==> src/rtl/hazard_stall_unit.sv <==
// Hazard and stall control for the 5-stage LC-3b pipeline: freezes on cache waits,
// inserts load-use bubbles, squashes on taken branches and counts each event.
module hazard_stall_unit #(
  parameter int CNT_W = 16
) (
  input  logic             clk,
  input  logic             reset,
  input  logic [2:0]       IF_ID_sr1,
  input  logic [2:0]       IF_ID_sr2,
  input  logic             IF_ID_uses_sr1,
  input  logic             IF_ID_uses_sr2,
  input  logic             ID_EX_mem_read,
  input  logic             ID_EX_write,
  input  logic [2:0]       ID_EX_dest,
  input  logic             icache_read,
  input  logic             icache_resp,
  input  logic             dcache_read,
  input  logic             dcache_write,
  input  logic             dcache_resp,
  input  logic             branch_taken,
  output logic             pc_load,
  output logic             IF_ID_load,
  output logic             ID_EX_load,
  output logic             EX_MEM_load,
  output logic             MEM_WB_load,
  output logic             IF_ID_flush,
  output logic             ID_EX_flush,
  output logic             EX_MEM_flush,
  output logic [1:0]       state_o,
  output logic [CNT_W-1:0] stall_cycles,
  output logic [CNT_W-1:0] bubble_count,
  output logic [CNT_W-1:0] flush_count
);

  typedef enum logic [1:0] {
    RUN      = 2'd0,
    DSTALL   = 2'd1,
    BR_DRAIN = 2'd2
  } state_t;

  state_t state;

  logic dwait, iwait, lu;
  logic freeze, squash, bubble;

  function automatic logic [CNT_W-1:0] sat_inc(input logic [CNT_W-1:0] v, input logic en);
    sat_inc = (en && (v != {CNT_W{1'b1}})) ? v + CNT_W'(1) : v;
  endfunction

  assign dwait  = (dcache_read | dcache_write) & ~dcache_resp;
  assign iwait  = icache_read & ~icache_resp;
  assign lu     = ID_EX_mem_read & ID_EX_write &
                  ((IF_ID_uses_sr1 & (IF_ID_sr1 == ID_EX_dest)) |
                   (IF_ID_uses_sr2 & (IF_ID_sr2 == ID_EX_dest)));

  // The branch input stays high while frozen, so the squash simply fires once the freeze lifts.
  assign freeze = dwait | (branch_taken & iwait);
  assign squash = ~freeze & branch_taken;
  assign bubble = ~freeze & ~branch_taken & lu;

  always_comb begin
    pc_load      = 1'b1;
    IF_ID_load   = 1'b1;
    ID_EX_load   = 1'b1;
    EX_MEM_load  = 1'b1;
    MEM_WB_load  = 1'b1;
    IF_ID_flush  = 1'b0;
    ID_EX_flush  = 1'b0;
    EX_MEM_flush = 1'b0;
    if (freeze) begin
      pc_load     = 1'b0;
      IF_ID_load  = 1'b0;
      ID_EX_load  = 1'b0;
      EX_MEM_load = 1'b0;
      MEM_WB_load = 1'b0;
    end else if (squash) begin
      IF_ID_flush  = 1'b1;
      ID_EX_flush  = 1'b1;
      EX_MEM_flush = 1'b1;
    end else if (lu) begin
      pc_load     = 1'b0;
      IF_ID_load  = 1'b0;
      ID_EX_flush = 1'b1;
    end else if (iwait) begin
      pc_load     = 1'b0;
      IF_ID_flush = 1'b1;
    end
  end

  always_ff @(posedge clk) begin
    if (reset) begin
      state        <= RUN;
      stall_cycles <= '0;
      bubble_count <= '0;
      flush_count  <= '0;
    end else begin
      stall_cycles <= sat_inc(stall_cycles, freeze);
      bubble_count <= sat_inc(bubble_count, bubble);
      flush_count  <= sat_inc(flush_count, squash);
      case (state)
        RUN: begin
          if (dwait)                     state <= DSTALL;
          else if (branch_taken & iwait) state <= BR_DRAIN;
        end
        DSTALL: begin
          if (dcache_resp) state <= (branch_taken & iwait) ? BR_DRAIN : RUN;
        end
        BR_DRAIN: begin
          if (icache_resp) state <= RUN;
        end
        default: state <= RUN;
      endcase
    end
  end

  assign state_o = state;

endmodule
==> config.mk <==
export PLATFORM = asap7
export DESIGN_NAME = hazard_stall_unit
export DESIGN_NICKNAME = d
export VERILOG_FILES = /design/src/rtl/hazard_stall_unit.sv
export SDC_FILE = /design/constraint.sdc
export NUM_CORES = 1
export LEC_CHECK = 0
export ABC_AREA = 0
export BUFFER_PORTS_ARGS = -buffer_cell BUFx3_ASAP7_75t_R
export CAP_MARGIN = 20
export CORE_UTILIZATION = 50
export CORNER = TC
export CTS_CLUSTER_DIAMETER = 20
export DETAILED_ROUTE_END_ITERATION = 10
export PLACE_DENSITY = 0.76
export SKIP_CTS_REPAIR_TIMING = 1
export SYNTH_ARGS = -nofsm -noshare
export SYNTH_HDL_FRONTEND = slang
export SYNTH_SLANG_ARGS = --single-unit
==> constraint.sdc <==
# times in ps, capacitances in fF
create_clock -name clk -period 400 [get_ports clk]
set_clock_uncertainty 15 [all_clocks]
set_input_delay 60 -clock clk [delete_from_list [all_inputs] [get_ports clk]]
set_output_delay 60 -clock clk [all_outputs]
set_load 2 [all_outputs]
==> flow_summary.toml, run 1 <==
[timing]
finalHoldViolCount = 0
setup_ws_ps = 64.18
whs_ps = 9.312
final_max_slew_viol_count = 0
setup_viol = 0
tightest_slew_ps = 103.8
fmax_mhz = 2978
fin_crit_sh = 0.8396
slew_headroom = 0.6756
period_needed_ps = 335.8
rsz0062_at_grt = "false"
tns_ps = 0

[power_and_ir_drop]
power.total_w = 0.0002495
ir_drop_mv = 1.953
clock_power_share = 0.272
p_comb_frac = 0.129
p_per_area_nw_per_um2 = 5081
power_switching_w = 0.00006565
p_int_w = 0.0001838
swShare = 0.2631
p_leak_nw = 48.19
seq_power_share = 0.599

[clocking]
htree_levels = 2
clock-sinks = 50
cts_tree = "built"
clkTransAtPathRegs_ps = 47
root_buffer = "BUFx2"
cts-buffers-inserted = 5
clk_latency_ps = 58
cts_max_path_buffers = 2

[grt]
grt_start_max_net_pins = 24
overflow = 0
use_m4 = 0.04164
grt_use_m3 = 0.1618
grt_pass1_vias = 2966
grt_usage = 0.08105
grt_busiest_layer = "M2"
use_m2 = 0.1717
grt_pass1_wl_um = 1307

[synthesis]
ys_seq_area_frac = 0.3605
syn_avg_cell_area_sq_um = 0.1218
syn_nets = 353
synth_cells = 332
synth.distinct_cells = 30
synthesis.area_sq_um = 40.45
ys_warn_count = 1
ys_ff_latch = 50

[critical_path]
end_kind = "flop"
path_max_fanout = 9
reg2reg_slack_ps = 64
worstReg2RegEnd = "stall_cycles[8]"
slowest_stage = "OR5x1"
rr_worst_depth = 5
crit_start = "stall_cycles[1]"
path_cells = "OR5x1 > OR5x1 > NAND3x1 > XNOR2x2 > AND2x2"
r2r_start = "stall_cycles[1]"
cpPeakStageDelay_ps = 81
startpoint_type = "flop"
critPathKind = "flop to flop"
cp.required_ps = 437
cpMostUsedCell = "OR5x1"
cp.arrival_ps = 373

[drt]
dr.pass1.iters = 3
wl_per_cell_um = 1.676
avgViaCountPerCell = 6.478
wl_m4_um = 88
m2_length_um = 306
drtIter0Drc = 92
vias = 3077
route.detailed.drc = 0
postRouteAntennaNets = 0
wl_m3_um = 375
wl_um = 796

[cells_and_area]
drive_above_1_share = 0.3643
fin_nets = 429
n_antenna_cell = 0
syn_to_final_growth_pct = 21.41

[placement]
gp_congestion = 0.5156
hpwl_um = 634.2
dp_slack_ps = 67.10
portBuffers = 78

[floorplan]
core-area_sq_um = 79.87
die_w_um = 10.99
start_util = 0.5064
io_pins = 79
fp.dieH_um = 10.99
rows = 33
dieArea_sq_um = 120.8

[hold_path]
hold_end = "state_o[1]"
whs_path_depth = 3
hp-class = "primary input to flop"
hold_path_startpoint = "icache_resp"

[job]
cap_viol_max_count = 0

[status]
status = "complete, no violations"
## state kept, by name, summed over array words and instances (netlist names)
| name | cells |
|---|---|
| stall_cycles | 16 |
| flush_count | 16 |
| state_o | 2 |
| bubble_count | 16 |
## metrics by stage
step	util	cell area (sq um)	instances
after floorplan	-	40.44	332
after global placement	0.6061	48.41	466
after detailed placement	0.6061	48.41	466
after CTS	0.6139	49.03	474
after global routing	0.6148	49.11	475
final	0.6148	49.11	475
## synthesized netlist by cell type (all sizes together)
cell	number	area (sq um)
AND2	16	1.400
AND3	30	2.624
AND4	9	0.9185
AND5	2	0.2333
AO21	22	1.925
AO221	1	0.1458
AO31	3	0.6998
AO32	1	0.1166
AOI21	11	1.283
AOI211	2	0.3499
BUF	13	1.050
DFFHQN	50	14.58
INV	63	2.756
NAND2	12	1.050
NAND3	6	0.9623
NOR2	14	1.225
NOR3	6	0.9623
OA21	10	1.021
OA211	7	0.8165
OA221	1	0.2333
OAI21	3	0.3499
OR2	8	0.6998
OR3	10	0.8748
OR4	12	1.254
OR5	7	0.8165
XNOR2	13	2.100
## critical path, delay by kind of cell, from the launching register on
family	cells	cell delay (ps)
xor+xnor	1	32
flops	1	73
simple gates	4	210
## logic make-up (layout without fill, tap and decap cells)
| group | after synthesis | in the layout | synth area share |
|---|---|---|---|
| AO/OA/AOI/OAI | 61 | 61 | 0.1716 |
| XOR/XNOR | 13 | 13 | 0.05191 |
| buffers and inverters | 76 | 153 | 0.09409 |
| flip-flops | 50 | 50 | 0.3605 |
| AND/OR/NAND/NOR | 132 | 132 | 0.3219 |
## power groups by stage
stage	Sequential [W]	Combinational (W)	Clock [W]
after floorplan	0.000156	0.0000210	0
after global placement	0.000156	0.0000320	0
after detailed placement	0.000156	0.0000322	0
after CTS	0.000149	0.0000323	0.0000691
after global routing	0.000150	0.0000336	0.0000724
final	0.000149	0.0000321	0.0000679
## metal layers
metal / up-vias / share of wire
M7: - / 0
M6: 0 / 0
M4: 40 / 0.11
M1: 1269 / -
M2: 1605 / 0.38
M3: 163 / 0.47
M5: 0 / 0.033
## final cells by class
type | instances | area (sq um)
inverters | 63 | 2.756
well taps | 66 | 1.925
flip-flops and latches | 50 | 14.58
multi-input cells | 206 | 22.06
repair buffers | 82 | 7.159
fillers | 456 | 30.76
clock buffers | 6 | 0.4811
clock inverters | 2 | 0.1458
## worst max-delay path by stage
stage,end,slack [ps]
3_5_place_dp,stall_cycles[8],67
6_report,stall_cycles[8],64
4_1_cts,stall_cycles[8],66
5_1_grt,stall_cycles[8],58
3_3_place_gp,stall_cycles[8],73
2_1_floorplan,flush_count[7],88
## placed cells by master, fill, tap and decap left out, types with 2 or more instances in the layout
cell | netlist | layout
AOI211x1 | 2 | 2
BUFx3 | 2 | 81
XNOR2x2 | 12 | 12
NOR3x1 | 6 | 6
AOI21x1 | 11 | 11
OR4x1 | 10 | 10
NOR2x1 | 14 | 14
OAI21x1 | 3 | 3
OR5x1 | 7 | 7
AND4x1 | 9 | 9
AND2x2 | 16 | 16
AO21x1 | 22 | 22
OR4x2 | 2 | 2
NAND3x1 | 6 | 6
BUFx2 | 10 | 6
AND5x1 | 2 | 2
AO31x2 | 3 | 3
OR3x1 | 10 | 10
INVx3 | 0 | 2
OA21x2 | 10 | 10
OR2x2 | 8 | 8
OA211x2 | 7 | 7
AND3x1 | 30 | 30
INVx1 | 63 | 63
NAND2x1 | 12 | 12
DFFHQNx1 | 50 | 50
Note: power is estimated with default switching activity, not from simulation.
==> run 2, diff against run 1 <==
Settings changed: ABC_AREA 0 to 1, PLACE_DENSITY 0.76 to 0.77.
Clock period 400 ps to 280 ps, I/O delays scaled along.
==> run 2 against run 1 <==
  * The flow now finishes with violations (setup timing)
  * Routed wire length rose by 26%
  * Utilization grew 3.7 points
  * Die area up 26%
  * Largest power group unchanged
  * Sequential power increased by 44%
==> flow_summary.toml, run 2 <==
[clocking]
htree_levels = 2
cts-buffers-inserted = 5
cts_max_path_buffers = 2
clkTransAtPathRegs_ps = 45
root_buffer = "BUFx2"
clock-sinks = 50
cts_tree = "built"
clk_latency_ps = 59

[synthesis]
synth.top_cells.by_area = "DFFHQNx1, AOI21x1, NAND2x1"
synth_area_leader_cell = "DFFHQNx1"
synth_cells = 427
synthTopCellsByCount = "INVx1, DFFHQNx1, NAND2x1"
synthesis.area_sq_um = 53.49
syn_avg_cell_area_sq_um = 0.1253
yosysMostFrequentCell = "INVx1"
synth_top_area_frac = 0.2726
async_flop_share = 0
ys_seq_area_frac = 0.2726
syn_nets = 448
synth_flop_cell = "DFFHQNx1"
ys_ff_latch = 50
synth.distinct_cells = 29
ys_warn_count = 1

[cells_and_area]
fin_nets = 575
n_antenna_cell = 0
final_common_cell = "BUFx3"
final_cell_mix = "BUFx3, INVx1, DFFHQNx1"
largestRegisters = "bubble_count: 16 flops, flush_count: 16 flops, stall_cycles: 16 flops"
stdcell_area_sq_um = 68.98
drive_above_1_share = 0.4649
utilization = 0.6518
syn_to_final_growth_pct = 28.95

[placement]
gp_congestion = 0.5397
hpwl_um = 803.3
post_dp_cell_area_sq_um = 65.92
portBuffers = 78
dp_slack_ps = -2.420

[drt]
drtIter0Drc = 56
wl_m4_um = 81
vias = 3829
dr.pass1.iters = 3
m2_length_um = 382
wl_m3_um = 501
wl_um = 1000
wl_per_cell_um = 1.585
avgViaCountPerCell = 6.068
postRouteAntennaNets = 0
route.detailed.drc = 0
highest_layer = "M5"

[timing]
rsz0062_at_grt = "true"
tightest_slew_ps = 89.50
final_max_slew_viol_count = 0
finalHoldViolCount = 0
setup_viol = 8
tns_ps = -7.701
slew_headroom = 0.7203
setup_ws_ps = -1.763
period_needed_ps = 281.8
fin_crit_sh = 1.006
fmax_mhz = 3549

[critical_path]
cp.required_ps = 308
path_max_fanout = 7
critPathKind = "flop to flop"
cp.arrival_ps = 309
startpoint_type = "flop"
end_kind = "flop"

[hold_path]
hp-class = "primary input to flop"

[power_and_ir_drop]
p_per_area_nw_per_um2 = 5903
p_leak_nw = 71.27
ir_drop_mv = 2.570

[floorplan]
fp.dieH_um = 12.34
dieArea_sq_um = 152.4
rows = 38
io_pins = 79
core-area_sq_um = 105.8
start_util = 0.5055
die_w_um = 12.34

[status]
status = "finished, violations left"
violations = "setup timing"

[job]
cap_viol_max_count = 0

[grt]
overflow = 0
grt_start_max_net_pins = 36
grt_pass1_vias = 3764
grt_pass1_wl_um = 1644
grt_usage = 0.08137
==> run 2: changes by cell type in the layout (fill, tap and decap cells not counted), sizes merged, moves of 14 or more <==
cell / previous run / this run
XOR2: 0 / 20
NAND2: 12 / 62
NOR2: 14 / 49
NAND3: 6 / 20
OAI21: 3 / 30
AOI21: 11 / 44
AO21: 22 / 8
BUF: 88 / 148
AND3: 30 / 8
==> run 2: metrics by stage <==
stage,std cells,power (W),hold WS [ps]
floorplan,427,0.0002751,36.48
global placement,610,0.0003012,37.92
detailed placement,610,0.0003020,38.88
CTS,618,0.0004046,0.6182
global route,631,0.0004190,0.5497
finish,631,0.0004071,3.963
==> run 2: routing by layer <==
metal  track usage  vias up
M1               -     1577
M2          0.1765     2046
M3          0.1684      166
M4         0.02937       40
M5         0.02135        0
M6               0        0
M7               0        -
==> run 2: cells by family after synthesis <==
| kind of cell | after synthesis | share of synthesized area |
|---|---|---|
| simple gates | 168 | 0.3489 |
| compound gates | 96 | 0.2055 |
| buf+inv | 89 | 0.1000 |
| flops | 50 | 0.2726 |
| xor+xnor | 24 | 0.07304 |
==> run 2: where the power goes <==
part / switching [W] / total [W] / internal, W / leakage, nW
Combinational: 0.0000433 / 0.0000812 / 0.0000378 / 59.4
Clock: 0.0000673 / 0.000110 / 0.0000431 / 0.853
Sequential: 0.00000239 / 0.000215 / 0.000213 / 11.0
Total: 0.000113 / 0.000407 / 0.000294 / 71.3
==> run 2: cell type report <==
type | count | area, sq um
Clock buffer | 8 | 0.7582
Inverter | 69 | 3.193
Timing Repair Buffer | 140 | 13.22
Tap cell | 76 | 2.216
Fill cell | 572 | 36.84
Multi-Input combinational cell | 288 | 34.99
Sequential cell | 50 | 14.59
==> run 2: worst max-delay path, stage by stage (launching register included) <==
cell and delay, ps:
DFFHQNx1 71, NOR2x2 19, NAND2x2 18, NOR3x2 21, NAND3x2 29, NOR2x2 15, AOI21x1 20, BUFx6f 30
NAND2x2 11, AOI21x1 12
==> run 2: worst paths after layout <==
check             slack [ps]               end  cells after the start              from
setup / recovery          -2    flush_count[5]                      9    flush_count[0]
hold / removal             4        state_o[0]                      4       dcache_resp
setup reg to reg          -2    flush_count[5]                      9    flush_count[0]
hold reg to reg           38  bubble_count[14]                      1  bubble_count[14]
